**src/rtl/calc2_port_responder.sv**
```systemverilog
// calc2 single-port responder: two-cycle request capture, ADD/SUB/SHL/SHR compute, in-order result
// queue with per-entry latency countdown. Define CALC_TAG_CHECK_EN to error out duplicate pending tags.
module calc2_port_responder #(
  parameter int unsigned DEPTH     = 4,
  parameter int unsigned ADD_LAT   = 2,
  parameter int unsigned SHIFT_LAT = 3
) (
  input  logic        c_clk,
  input  logic        reset,
  input  logic [3:0]  req_cmd_in,
  input  logic [31:0] req_data_in,
  input  logic [1:0]  req_tag_in,
  output logic [1:0]  out_resp,
  output logic [31:0] out_data,
  output logic [1:0]  out_tag,
  output logic        busy,
  output logic        drop_err
);

  localparam int unsigned PW     = $clog2(DEPTH);
  localparam int unsigned MaxLat = (ADD_LAT > SHIFT_LAT) ? ADD_LAT : SHIFT_LAT;
  localparam int unsigned CW     = $clog2(MaxLat + 1);

  localparam logic [PW:0]   Full     = (PW + 1)'(DEPTH);
  localparam logic [PW:0]   FullM1   = (PW + 1)'(DEPTH - 1);
  // Countdown is preloaded with LAT-1 so the pop edge lands the response at LAT+2.
  localparam logic [CW-1:0] AddCnt   = CW'(ADD_LAT - 1);
  localparam logic [CW-1:0] ShiftCnt = CW'(SHIFT_LAT - 1);

  typedef enum logic [0:0] {StIdle, StOp2} state_e;

  state_e              state_q, state_d;
  logic [3:0]          cmd_q, cmd_d;
  logic [1:0]          tag_q, tag_d;
  logic [31:0]         op1_q, op1_d;
  logic [PW-1:0]       wr_ptr_q, wr_ptr_d, rd_ptr_q, rd_ptr_d;
  logic [PW:0]         occ_q, occ_d;
  logic [DEPTH-1:0]    q_vld_q, q_vld_d;
  logic [1:0]          q_resp_q [DEPTH];
  logic [1:0]          q_resp_d [DEPTH];
  logic [31:0]         q_data_q [DEPTH];
  logic [31:0]         q_data_d [DEPTH];
  logic [1:0]          q_tag_q  [DEPTH];
  logic [1:0]          q_tag_d  [DEPTH];
  logic [CW-1:0]       q_cnt_q  [DEPTH];
  logic [CW-1:0]       q_cnt_d  [DEPTH];
  logic [1:0]          out_resp_q, out_resp_d;
  logic [31:0]         out_data_q, out_data_d;
  logic [1:0]          out_tag_q, out_tag_d;
  logic                drop_q, drop_d;
`ifdef CALC_TAG_CHECK_EN
  logic                dup_q, dup_d;
`endif

  logic                pop, push;
  logic [32:0]         sum;
  logic [1:0]          new_resp;
  logic [31:0]         new_data;
  logic [CW-1:0]       new_cnt;

  assign busy = (occ_q == Full) || ((occ_q == FullM1) && (state_q == StOp2));

  always_comb begin
    sum      = {1'b0, op1_q} + {1'b0, req_data_in};
    new_resp = 2'd2;
    new_data = '0;
    new_cnt  = AddCnt;
    case (cmd_q)
      4'd1: if (!sum[32]) begin
        new_resp = 2'd1;
        new_data = sum[31:0];
      end
      4'd2: if (req_data_in <= op1_q) begin
        new_resp = 2'd1;
        new_data = op1_q - req_data_in;
      end
      4'd5: begin
        new_resp = 2'd1;
        new_data = op1_q << req_data_in[4:0];
        new_cnt  = ShiftCnt;
      end
      4'd6: begin
        new_resp = 2'd1;
        new_data = op1_q >> req_data_in[4:0];
        new_cnt  = ShiftCnt;
      end
      default: ;
    endcase
`ifdef CALC_TAG_CHECK_EN
    if (dup_q) begin
      new_resp = 2'd2;
      new_data = '0;
    end
`endif
  end

  always_comb begin
    state_d    = state_q;
    cmd_d      = cmd_q;
    tag_d      = tag_q;
    op1_d      = op1_q;
    wr_ptr_d   = wr_ptr_q;
    rd_ptr_d   = rd_ptr_q;
    q_vld_d    = q_vld_q;
    q_resp_d   = q_resp_q;
    q_data_d   = q_data_q;
    q_tag_d    = q_tag_q;
    out_resp_d = '0;
    out_data_d = '0;
    out_tag_d  = '0;
    drop_d     = 1'b0;
`ifdef CALC_TAG_CHECK_EN
    dup_d      = dup_q;
`endif
    for (int i = 0; i < DEPTH; i++) begin
      q_cnt_d[i] = (q_cnt_q[i] == '0) ? '0 : q_cnt_q[i] - CW'(1);
    end

    pop  = (occ_q != '0) && (q_cnt_q[rd_ptr_q] == '0);
    push = (state_q == StOp2);

    unique case (state_q)
      StIdle: begin
        if (req_cmd_in != 4'd0) begin
          if (busy) begin
            drop_d = 1'b1;
          end else begin
            cmd_d   = req_cmd_in;
            tag_d   = req_tag_in;
            op1_d   = req_data_in;
            state_d = StOp2;
`ifdef CALC_TAG_CHECK_EN
            dup_d = 1'b0;
            for (int i = 0; i < DEPTH; i++) begin
              if (q_vld_q[i] && (q_tag_q[i] == req_tag_in)) dup_d = 1'b1;
            end
`endif
          end
        end
      end
      StOp2: state_d = StIdle;
      default: state_d = StIdle;
    endcase

    if (pop) begin
      out_resp_d        = q_resp_q[rd_ptr_q];
      out_data_d        = q_data_q[rd_ptr_q];
      out_tag_d         = q_tag_q[rd_ptr_q];
      q_vld_d[rd_ptr_q] = 1'b0;
      rd_ptr_d          = rd_ptr_q + PW'(1);
    end

    if (push) begin
      q_vld_d[wr_ptr_q]  = 1'b1;
      q_resp_d[wr_ptr_q] = new_resp;
      q_data_d[wr_ptr_q] = new_data;
      q_tag_d[wr_ptr_q]  = tag_q;
      q_cnt_d[wr_ptr_q]  = new_cnt;
      wr_ptr_d           = wr_ptr_q + PW'(1);
    end

    case ({push, pop})
      2'b10:   occ_d = occ_q + (PW + 1)'(1);
      2'b01:   occ_d = occ_q - (PW + 1)'(1);
      default: occ_d = occ_q;
    endcase
  end

  always_ff @(posedge c_clk or negedge reset) begin
    if (!reset) begin
      state_q    <= StIdle;
      cmd_q      <= '0;
      tag_q      <= '0;
      op1_q      <= '0;
      wr_ptr_q   <= '0;
      rd_ptr_q   <= '0;
      occ_q      <= '0;
      q_vld_q    <= '0;
      out_resp_q <= '0;
      out_data_q <= '0;
      out_tag_q  <= '0;
      drop_q     <= 1'b0;
`ifdef CALC_TAG_CHECK_EN
      dup_q      <= 1'b0;
`endif
      for (int i = 0; i < DEPTH; i++) begin
        q_resp_q[i] <= '0;
        q_data_q[i] <= '0;
        q_tag_q[i]  <= '0;
        q_cnt_q[i]  <= '0;
      end
    end else begin
      state_q    <= state_d;
      cmd_q      <= cmd_d;
      tag_q      <= tag_d;
      op1_q      <= op1_d;
      wr_ptr_q   <= wr_ptr_d;
      rd_ptr_q   <= rd_ptr_d;
      occ_q      <= occ_d;
      q_vld_q    <= q_vld_d;
      out_resp_q <= out_resp_d;
      out_data_q <= out_data_d;
      out_tag_q  <= out_tag_d;
      drop_q     <= drop_d;
`ifdef CALC_TAG_CHECK_EN
      dup_q      <= dup_d;
`endif
      for (int i = 0; i < DEPTH; i++) begin
        q_resp_q[i] <= q_resp_d[i];
        q_data_q[i] <= q_data_d[i];
        q_tag_q[i]  <= q_tag_d[i];
        q_cnt_q[i]  <= q_cnt_d[i];
      end
    end
  end

  assign out_resp = out_resp_q;
  assign out_data = out_data_q;
  assign out_tag  = out_tag_q;
  assign drop_err = drop_q;

endmodule

```
**config.mk**
```make
export PLATFORM = ihp-sg13g2
export DESIGN_NAME = calc2_port_responder
export DESIGN_NICKNAME = d
export VERILOG_FILES = /design/src/rtl/calc2_port_responder.sv
export SDC_FILE = /design/constraint.sdc
export NUM_CORES = 1
export LEC_CHECK = 0
export ABC_AREA = 1
export BUFFER_PORTS_ARGS = -buffer_cell sg13g2_buf_4
export CAP_MARGIN = 25
export CORE_UTILIZATION = 30
export DETAILED_ROUTE_END_ITERATION = 12
export SYNTH_ARGS = -nofsm -noshare
export SYNTH_HDL_FRONTEND = slang
export SYNTH_SLANG_ARGS = --single-unit
```
**constraint.sdc**
```tcl
create_clock -name c_clk -period 3.5 [get_ports c_clk]
set_clock_uncertainty 0.2 [all_clocks]
set_input_delay 0.35 -clock c_clk [delete_from_list [all_inputs] [get_ports c_clk]]
set_output_delay 0.35 -clock c_clk [all_outputs]
set_load 0.005 [all_outputs]
```
==> results of run 1 <==
==> critical path: cells and delay by family, from the launching register on <==
kind / cells / cell delay, ps
buffers and inverters: 24 / 1660
xor gates and xnor gates: 1 / 160
DFF: 1 / 190
muxes: 1 / 110
and+or+nand+nor: 16 / 990
==> cell usage after synthesis (9+ instances only) <==
master	instances	area, um2
buf_4	28	406.4
buf_2	27	244.9
nor2b_1	34	308.4
o21ai_1	107	970.7
nor2_1	176	1277
nand3_1	91	825.6
a21o_1	11	139.7
a221oi_1	31	450.0
nand2_1	409	2968
a22oi_1	78	846.2
mux2_1	134	2431
a21oi_1	233	2114
nand2b_1	22	199.6
and2_1	11	99.79
nand2_2	47	511.7
xor2_1	9	130.6
inv_1	158	860.0
nor3_1	15	136.1
dfrbpq_1	235	11510
buf_8	19	448.2
buf_1	109	791.1
xnor2_1	31	450.0
inv_2	9	65.32
==> timing repair <==
action                     CTS  global route
setup buffers                0            38
setup endpoints to repair    0           136
gates resized for setup      0            32
hold endpoints to repair     0             0
==> metrics by stage <==
stage | hold WS [ps] | setup WS, ps | power (mW)
floorplan | 66.77 | 384.5 | 8.887
global placement | 81.26 | -57.97 | 10.13
detailed placement | 84.77 | -87.80 | 10.23
CTS | 27.22 | 66.74 | 12.83
global route | 33.70 | -173.0 | 13.69
finish | 71.82 | 65.51 | 12.99
==> where the power goes <==
| group | internal (mW) | switching (mW) |
|---|---|---|
| Combinational | 1.93 | 2.82 |
| Sequential | 5.18 | 0.469 |
| Clock | 1.74 | 0.837 |
==> path summary, 6_finish.rpt <==
path / startpoint / end / slack (ps) / cells past startpoint
max: op1_q[1] / q_data_q[73] / 70 / 42
min in group asynchronous: reset / q_data_q[121] / 330 / 2
max in group asynchronous: reset / out_data[31] / 2030 / 5
min: req_data_in[19] / op1_q[19] / 70 / 3
max reg2reg: op1_q[1] / q_data_q[73] / 70 / 42
min reg2reg: occ_q[0] / occ_q[0] / 90 / 1
==> layout by cell type, fill, tap and decap left out <==
master	n
dfrbpq_1	233
and3_1	4
dfrbpq_2	2
buf_1	244
a21oi_1	232
inv_2	9
nor2_2	2
nand2_1	390
nor2b_2	1
a221oi_1	31
o21ai_1	107
a22oi_1	78
xor2_1	9
and2_1	11
buf_4	96
nand2b_2	2
nand3b_1	5
buf_2	11
nand4_1	5
inv_4	2
a21oi_2	2
nor2_1	176
buf_8	6
nand3_1	91
nand2b_1	22
buf_16	43
mux2_1	134
inv_1	158
nor2b_1	34
nor4_1	1
or2_1	2
nand2_2	66
a21o_1	11
xnor2_1	31
nor3_1	15
==> area by class of cell <==
type	count	area (um2)	area share
Clock buffer	42	1905	0.05948
Inverter	169	947.1	0.02957
Multi-Input combinational cell	1462	14210	0.4437
Sequential cell	235	11520	0.3595
Timing Repair Buffer	358	3451	0.1077
==> per-layer routing <==
layer,global-route usage,share of wire
Metal3,0.1211,0.47
Metal5,0,0.00087
Metal2,0.1648,0.49
Metal4,0.002306,0.044
==> flip-flops by register name (all words and copies together) (netlist names) <==
name      flops
cmd_q         4
drop_err      1
occ_q         3
op1_q        32
out_data     32
out_resp      2
out_tag       2
push          1
q_cnt_q       8
q_data_q    128
q_resp_q      8
q_tag_q       8
rd_ptr_q      2
tag_q         2
wr_ptr_q      2
==> logic make-up (layout without fill, tap and decap cells) <==
group | Yosys count | count (layout)
flip-flops | 235 | 235
AND/OR/NAND/NOR | 827 | 827
XOR/XNOR | 40 | 40
AO/OA/AOI/OAI | 461 | 461
multiplexers | 134 | 134
buffers and inverters | 363 | 569
==> results.py, run 1 <==
metrics = {
    "worst_setup_path": {
        "critPathMaxStageDelay_ps": 190,
        "critPathLaunchType": "flip-flop",
        "crit_required_ps": 3440,
        "cp_common_cell": "buf_1",
        "crit_fanout": 4,
        "end_kind": "flip-flop",
        "worstSetupPathType": "flip-flop to flip-flop",
        "arrival_ps": 3370,
        "slowest_stage": "dfrbpq_2",
    },
    "routing": {
        "via_count": 14630,
        "wl_metal2_um": 32380,
        "drc_errors": 0,
        "dr.pass1.iters": 5,
        "avgRoutedWirePerCell_um": 29.31,
        "final_antenna_net_count": 0,
        "metal4_length_um": 2938,
        "routed_wl_um": 66410,
        "drt_iter0_markers": 923,
        "wl_metal3_um": 31040,
        "vias_per_cell": 6.456,
    },
    "finish": {
        "area_growth_pct": 11.33,
        "final_util": 0.3384,
        "diodes": 0,
        "drive_gt1_frac": 0.1068,
        "final_nets": 2305,
        "fillers": 6143,
        "final_area_um2": 32030,
        "layout.cells.non_filler": 2266,
    },
    "placed_design": {
        "place_inst": 2187,
        "gp_congestion": 0.5519,
        "place_hpwl_um": 53340,
        "place_area_um2": 29690,
        "numPortBuffers": 77,
    },
    "yosys": {
        "yosys-mux-area-fraction": 0.08451,
        "ys.flop_type": "dfrbpq_1",
        "syn_area_per_cell_um2": 13.97,
        "ys_types": 36,
        "synthCells": 2060,
        "synth_xor_area_frac": 0.02018,
        "ys_ff_latch": 235,
        "synth_warnings": 1,
        "synth_comb_area_leader": "simple AND/OR/NAND/NOR gates",
        "synth.yosys.seq_area_share": 0.4002,
        "syn-num-nets": 2100,
        "netlist_area_um2": 28770,
        "synth_compound_area_frac": 0.1576,
        "synth_simple_gate_area_frac": 0.2290,
    },
    "clock_network": {
        "postCtsHoldBufs": 0,
        "h-tree-depth": 3,
        "clk_pin_slew_worst_paths_ps": 30,
        "max-clock-path-buffers": 3,
        "cts_made_buffers": 39,
        "cts_tree": "done",
        "cts.sinks": 235,
        "clockRootBuffer": "buf_16",
        "clkLatencyLatePin_ps": 260,
    },
    "die": {
        "rows": 81,
        "tap_cells": 0,
        "dieArea_um2": 118800,
        "die_y_um": 344.7,
        "start_util": 0.3040,
        "die_x_um": 344.7,
        "core_um2": 94650,
        "io_pins": 78,
    },
    "timing": {
        "fin_setup_tns_ps": 0,
        "drv_fanout": 0,
        "fmax_mhz": 291.2,
        "finalHoldViolations": 0,
        "layout_min_cycle_time_ps": 3434,
        "tightest_slew_ps": 832.2,
        "relSlewSlack": 0.6681,
        "rsz0062_at_grt": "yes",
        "slew_viol_final": 0,
        "setup_viol": 0,
        "post-route-period-util": 0.9813,
    },
    "global_route": {
        "antenna_found_initial": 0,
        "grt-ovfl-total": 0,
        "grt_pass1_vias": 14620,
        "track_usage": 0.07112,
        "grt_start_max_net_pins": 9,
        "grt_pass1_wl_um": 100600,
    },
    "hold_path": {
        "hp-class": "primary input to flip-flop",
    },
    "outcome": {
        "outcome": "finished, final reports clean",
    },
    "power": {
        "p_leak_nw": 4091,
        "ir_drop_mv": 5.905,
        "power_density_nw_per_um2": 405.5,
    },
    "run": {
        "cap_violations": 0,
    },
}
No activity file was read; power rests on OpenSTA's default activity.
==> run 2, diff against run 1 <==
--- a/config.mk
+++ b/config.mk
@@ -8,8 +8,9 @@
 export ABC_AREA = 1
 export BUFFER_PORTS_ARGS = -buffer_cell sg13g2_buf_4
 export CAP_MARGIN = 25
-export CORE_UTILIZATION = 30
+export CORE_UTILIZATION = 50
 export DETAILED_ROUTE_END_ITERATION = 12
+export PLACE_DENSITY = 0.68
 export SYNTH_ARGS = -nofsm -noshare
 export SYNTH_HDL_FRONTEND = slang
 export SYNTH_SLANG_ARGS = --single-unit
==> results.py, run 2 (same netlist as run 1, synthesis figures left out) <==
metrics = {
    "finish": {
        "area_growth_pct": 10.70,
        "diodes": 0,
        "final_nets": 2287,
        "layout.cells.non_filler": 2248,
        "final_common_cell": "nand2_1",
        "layout_common_cells": "nand2_1 (372), a21oi_1 (232), dfrbpq_1 (232), buf_1 (222), nor2_1 (176)",
        "largest_reg_flops": 128,
        "regMostFlops": "q_data_q",
        "fillers": 3205,
        "drive_gt1_frac": 0.1170,
    },
    "timing": {
        "fmax_mhz": 299.6,
        "setup_ws_ps": 161.7,
        "slew_viol_final": 0,
        "post-route-period-util": 0.9538,
        "layout_min_cycle_time_ps": 3338,
        "setup_viol": 0,
        "rsz0062_at_grt": "yes",
        "tightest_slew_ps": 512.9,
        "drv_fanout": 0,
        "finalHoldViolations": 0,
        "whs_ps": 29.24,
        "relSlewSlack": 0.7955,
    },
    "die": {
        "die_y_um": 274.9,
        "start_util": 0.5044,
        "core_um2": 57040,
        "die_x_um": 274.9,
        "tap_cells": 0,
        "dieArea_um2": 75560,
        "rows": 63,
        "io_pins": 78,
    },
    "worst_setup_path": {
        "worst-r2r-setup-slack_ps": 160,
        "r2r-start": "op1_q[1]",
        "arrival_ps": 3310,
        "critPathLaunchType": "flip-flop",
        "critPathMaxStageDelay_ps": 190,
        "cp.depth": 39,
        "cp_top_family": "simple AND/OR/NAND/NOR gates",
        "r2r_end": "q_data_q[91]",
        "slowest_stage": "dfrbpq_2",
        "worstSetupPathType": "flip-flop to flip-flop",
        "crit_buf_inv": 4,
        "crit_fanout": 7,
        "end_kind": "flip-flop",
        "crit_required_ps": 3470,
        "r2r_cells": 39,
        "cp_common_cell": "nand2_2",
    },
    "power": {
        "swShare": 0.3190,
        "switchingPower_mw": 4.048,
        "seqPwrFrac": 0.445,
        "comb_power_share": 0.369,
        "internal-power_mw": 8.641,
        "p_leak_nw": 1758,
        "power.share.clock": 0.186,
        "ir_drop_mv": 11.51,
        "power_density_nw_per_um2": 398.5,
    },
    "clock_network": {
        "max-clock-path-buffers": 3,
        "cts_made_buffers": 39,
        "clockRootBuffer": "buf_8",
        "cts.sinks": 235,
        "h-tree-depth": 3,
        "clkLatencyLatePin_ps": 310,
        "cts_tree": "done",
        "clk_pin_slew_worst_paths_ps": 30,
    },
    "placed_design": {
        "place_hpwl_um": 49100,
        "numPortBuffers": 77,
        "gp_congestion": 0.5493,
        "dp_worst_setup_slack_ps": -104.9,
        "place_inst": 2175,
    },
    "routing": {
        "drc_errors": 0,
        "wl_metal2_um": 30200,
        "metal4_length_um": 3476,
        "wl_metal3_um": 28270,
        "final_antenna_net_count": 0,
        "vias_per_cell": 6.492,
        "dr.pass1.iters": 5,
        "avgRoutedWirePerCell_um": 27.61,
        "drt_iter0_markers": 906,
        "via_count": 14600,
        "routed_wl_um": 62060,
    },
    "global_route": {
        "grt_pass1_vias": 14280,
        "antenna_found_initial": 0,
        "grt_pass1_wl_um": 94420,
        "grt-ovfl-total": 0,
        "grt_start_max_net_pins": 9,
        "track_usage": 0.1039,
    },
    "hold_path": {
        "min_from": "req_data_in[15]",
        "whs_path_depth": 3,
        "hold_end": "op1_q[15]",
        "hp-class": "primary input to flip-flop",
    },
    "outcome": {
        "outcome": "finished, final reports clean",
    },
    "run": {
        "cap_violations": 0,
    },
}
[run 2: cell types whose count changed in the layout (fill, tap and decap cells not counted), moves of 3 or more]
cell           delta
buf_1            -22
nand2_1          -18
nand2_2          +18
buf_8            +13
buf_16            -9
buf_4             -4
dlygate4sd3_1     +3
[run 2: final cells by class]
cell class              instances  area [um2]  area share
clock buffers                  42        1709     0.05367
inverters                     169       954.4     0.02997
multi-input cells            1462       14280      0.4484
flip-flops and latches        235       11520      0.3616
repair buffers                340        3386      0.1063
[run 2: worst register-to-register path, delay by kind of cell, from the launching register on]
kind | cells | stage delay, ps
compound gates | 2 | 260
xor+xnor | 1 | 150
buf+inv | 4 | 440
flops | 1 | 190
simple gates | 32 | 1960
[run 2: per-layer routing]
layer   track usage  up-vias  part of all wire
Metal5            0        -            0.0019
Metal4     0.002153       16             0.056
Metal3       0.1704      516              0.46
Metal2       0.2514     6710              0.49
Metal1            -     7353                 -
[run 2: worst max path at each step]
stage / end / slack [ps] / start
after global placement: q_data_q[21] / 20 / req_data_in[1]
after detailed placement: q_data_q[21] / -100 / req_data_in[1]
final: q_data_q[91] / 160 / op1_q[1]
after floorplan: q_data_q[101] / 380 / req_data_in[1]
after global routing: q_data_q[15] / -50 / op1_q[1]
after CTS: q_data_q[21] / 30 / op1_q[1]
[run 2: timing repair]
item / 4_1_cts / 5_1_grt
hold endpoints to repair: 0 / 3
resized for setup: 0 / 68
setup buffers: 0 / 29
setup endpoints to repair: 0 / 136
hold buffers: 0 / 3
[run 2: power groups by stage]
stage          logic, mW  registers (mW)  clock network, mW
2_1_floorplan       3.47            5.42                  0
3_3_place_gp        4.37            5.64                  0
3_5_place_dp        4.43            5.67                  0
4_1_cts             4.46            5.64               2.38
5_1_grt             5.17            5.73               2.47
6_report            4.69            5.64               2.36
[run 2: metrics by stage]
step                        util  TNS, ps  instance area (um2)  power [mW]
final                     0.5584        0                31850       12.69
after global routing      0.5584    -1844                31850       13.37
after CTS                 0.5469        0                31190       12.48
after detailed placement  0.5169    -2820                29480       10.10
after global placement    0.5169        0                29480       10.01
after floorplan                -        0                28770       8.887
==> run 3, diff against run 2 <==
--- a/config.mk
+++ b/config.mk
@@ -5,12 +5,11 @@
 export SDC_FILE = /design/constraint.sdc
 export NUM_CORES = 1
 export LEC_CHECK = 0
-export ABC_AREA = 1
 export BUFFER_PORTS_ARGS = -buffer_cell sg13g2_buf_4
 export CAP_MARGIN = 25
-export CORE_UTILIZATION = 50
+export CORE_UTILIZATION = 55
 export DETAILED_ROUTE_END_ITERATION = 12
-export PLACE_DENSITY = 0.68
+export PLACE_DENSITY = 0.74
 export SYNTH_ARGS = -nofsm -noshare
 export SYNTH_HDL_FRONTEND = slang
 export SYNTH_SLANG_ARGS = --single-unit
==> results.py, run 3 <==
metrics = {
    "timing": {
        "fmax_mhz": 309.5,
        "drv_fanout": 0,
        "fin_setup_tns_ps": 0,
        "finalHoldViolations": 0,
        "relSlewSlack": 0.7838,
        "layout_min_cycle_time_ps": 3231,
        "post-route-period-util": 0.9230,
        "slew_viol_final": 0,
        "setup_viol": 0,
        "tightest_slew_ps": 542.1,
        "setup_ws_ps": 269.5,
        "rsz0062_at_grt": "no",
    },
    "clock_network": {
        "clockRootBuffer": "buf_8",
        "cts.sinks": 235,
        "cts_made_buffers": 39,
        "cts_tree": "done",
        "max-clock-path-buffers": 3,
        "h-tree-depth": 3,
        "clk_pin_slew_worst_paths_ps": 30,
        "clkLatencyLatePin_ps": 310,
        "cts_resized": 0,
    },
    "global_route": {
        "grt_pass1_wl_um": 98470,
        "grt_start_max_net_pins": 9,
        "grt_pass1_vias": 14750,
        "antenna_found_initial": 0,
        "track_usage": 0.1105,
        "grt-ovfl-total": 0,
    },
    "outcome": {
        "outcome": "finished, final reports clean",
    },
    "yosys": {
        "ys.flop_type": "dfrbpq_1",
        "synth_top_area_cell": "dfrbpq_1",
        "synthCells": 2032,
        "ys_ff_latch": 235,
        "synth_warnings": 1,
        "syn-num-nets": 2072,
        "synth.most_common_cell": "dfrbpq_1",
        "synth_commonest_cells": "dfrbpq_1 (235), nor2_1 (214), nand2_1 (208), o21ai_1 (208), buf_1 (192)",
        "ys_types": 40,
        "yosysTopAreaCellShare": 0.3756,
        "netlist_area_um2": 30650,
        "syn_area_per_cell_um2": 15.08,
        "ys_top_cells_by_area": "dfrbpq_1 (38%), mux2_1 (9.1%), o21ai_1 (6.2%)",
        "synth.yosys.seq_area_share": 0.3756,
    },
    "worst_setup_path": {
        "crit_fanout": 8,
        "r2r_end": "q_data_q[65]",
        "arrival_ps": 3200,
        "worst-r2r-setup-slack_ps": 270,
        "cp_top_family": "compound AO/OA/AOI/OAI gates",
        "r2r_cells": 15,
        "slowest_stage": "o21ai_1",
        "end_kind": "flip-flop",
        "worstSetupPathType": "flip-flop to flip-flop",
        "r2r-start": "op1_q[12]",
        "cp_common_cell": "o21ai_1",
        "critPathMaxStageDelay_ps": 310,
        "crit_buf_inv": 2,
        "critPathLaunchType": "flip-flop",
        "cp_cell_sequence": "xnor2_1 -> and3_1 -> nand4_1 -> o21ai_1 -> nor3_1 -> o21ai_1 -> nand3_1 -> a22oi_1 -> or2_1 -> buf_2 -> a21oi_1 -> a21o_1 -> o21ai_1 -> buf_1 -> mux2_1",
        "crit_required_ps": 3470,
    },
    "placed_design": {
        "dp_worst_setup_slack_ps": 188.8,
        "place_area_um2": 30940,
        "numPortBuffers": 77,
        "gp_congestion": 0.5355,
        "place_hpwl_um": 50580,
    },
    "routing": {
        "avgRoutedWirePerCell_um": 29.49,
        "via_count": 14890,
        "drt_iter0_markers": 1064,
        "drc_errors": 0,
        "vias_per_cell": 7.001,
        "final_antenna_net_count": 0,
        "dr.pass1.iters": 5,
        "routed_wl_um": 62690,
    },
    "hold_path": {
        "hp-class": "primary input to flip-flop",
        "min_from": "req_data_in[12]",
        "hold_end": "op1_q[12]",
        "whs_path_depth": 3,
    },
    "finish": {
        "area_growth_pct": 6.653,
        "final_nets": 2164,
        "seqCellArea_um2": 11510,
        "regMostFlops": "q_data_q",
        "drive_gt1_frac": 0.07153,
        "final_util": 0.5919,
        "layout_common_cells": "dfrbpq_1 (235), buf_1 (215), nor2_1 (214), nand2_1 (208), o21ai_1 (208)",
        "final_common_cell": "dfrbpq_1",
        "largest_reg_flops": 128,
        "final_area_um2": 32690,
        "fillers": 2899,
        "multi_input_area_um2": 16300,
    },
    "power": {
        "power_density_nw_per_um2": 424.9,
        "p_leak_nw": 1616,
        "p_total_mw": 13.89,
        "ir_drop_mv": 7.805,
    },
    "die": {
        "io_pins": 78,
        "start_util": 0.5550,
        "rows": 62,
        "die_x_um": 271.1,
        "dieArea_um2": 73480,
        "tap_cells": 0,
        "die_y_um": 271.1,
        "core_um2": 55230,
    },
    "run": {
        "cap_violations": 0,
    },
}
-- run 3: changes by cell type after synthesis, moves of 30 or more --
cell | previous run | this run
nor3_1 | 15 | 45
nand3_1 | 91 | 34
nand2_1 | 409 | 208
a21oi_1 | 233 | 141
nand2_2 | 47 | 0
mux4_1 | 0 | 41
nor2b_1 | 34 | 76
inv_1 | 158 | 60
o21ai_1 | 107 | 208
buf_1 | 109 | 192
nor2_1 | 176 | 214
-- run 3: what timing repair did --
item,in CTS,in global routing
hold buffers,2,0
setup buffers,0,0
hold endpoints to repair,2,0
setup endpoints to repair,0,0
-- run 3: power by group --
group / switching (mW) / internal, mW / total (mW)
Combinational: 3.23 / 2.57 / 5.81
Sequential: 0.502 / 5.24 / 5.74
Clock: 0.786 / 1.55 / 2.34
-- run 3: worst min-delay path: cells and delay by family --
family	cells	cell delay, ps
AOI/OAI and AO/OA	1	40
buffers and inverters	1	80
and+or+nand+nor	1	40
-- run 3: worst max path at each step --
| stage | from | end | depth (start not counted) |
|---|---|---|---|
| 5_1_grt | op1_q[12] | q_data_q[92] | 13 |
| 4_1_cts | op1_q[12] | q_data_q[65] | 15 |
| 3_5_place_dp | req_data_in[10] | q_data_q[97] | 17 |
| 2_1_floorplan | req_data_in[12] | q_data_q[28] | 18 |
| 6_report | op1_q[12] | q_data_q[65] | 15 |
| 3_3_place_gp | req_data_in[10] | q_data_q[97] | 17 |
-- run 3: cells by family after synthesis --
group                     after synthesis  synth area share
xor gates and xnor gates               56           0.02652
AOI/OAI and AO/OA                     496            0.1628
buffers and inverters                 315           0.09253
muxes                                 194            0.1415
and+or+nand+nor                       736            0.2010
DFF                                   235            0.3756
-- run 3: final cells by class --
type                            instances  area share
Clock buffer                           42     0.05228
Timing Repair Buffer                  304     0.08614
Antenna cell                            1   0.0001665
Sequential cell                       235      0.3521
Multi-Input combinational cell       1482      0.4987
Inverter                               62     0.01054
-- run 3: metal layers --
layer / global-route usage / wire length, um
Metal4: 0.007600 / 3455
Metal2: 0.2719 / 31660
Metal5: 0 / 31
Metal3: 0.1728 / 27540
-- run 3: per-stage QoR --
stage,instances,hold slack [ps]
finish,2126,34.64
floorplan,2032,62.18
CTS,2125,10.85
detailed placement,2081,76.26
global placement,2081,70.39
global route,2125,7.469
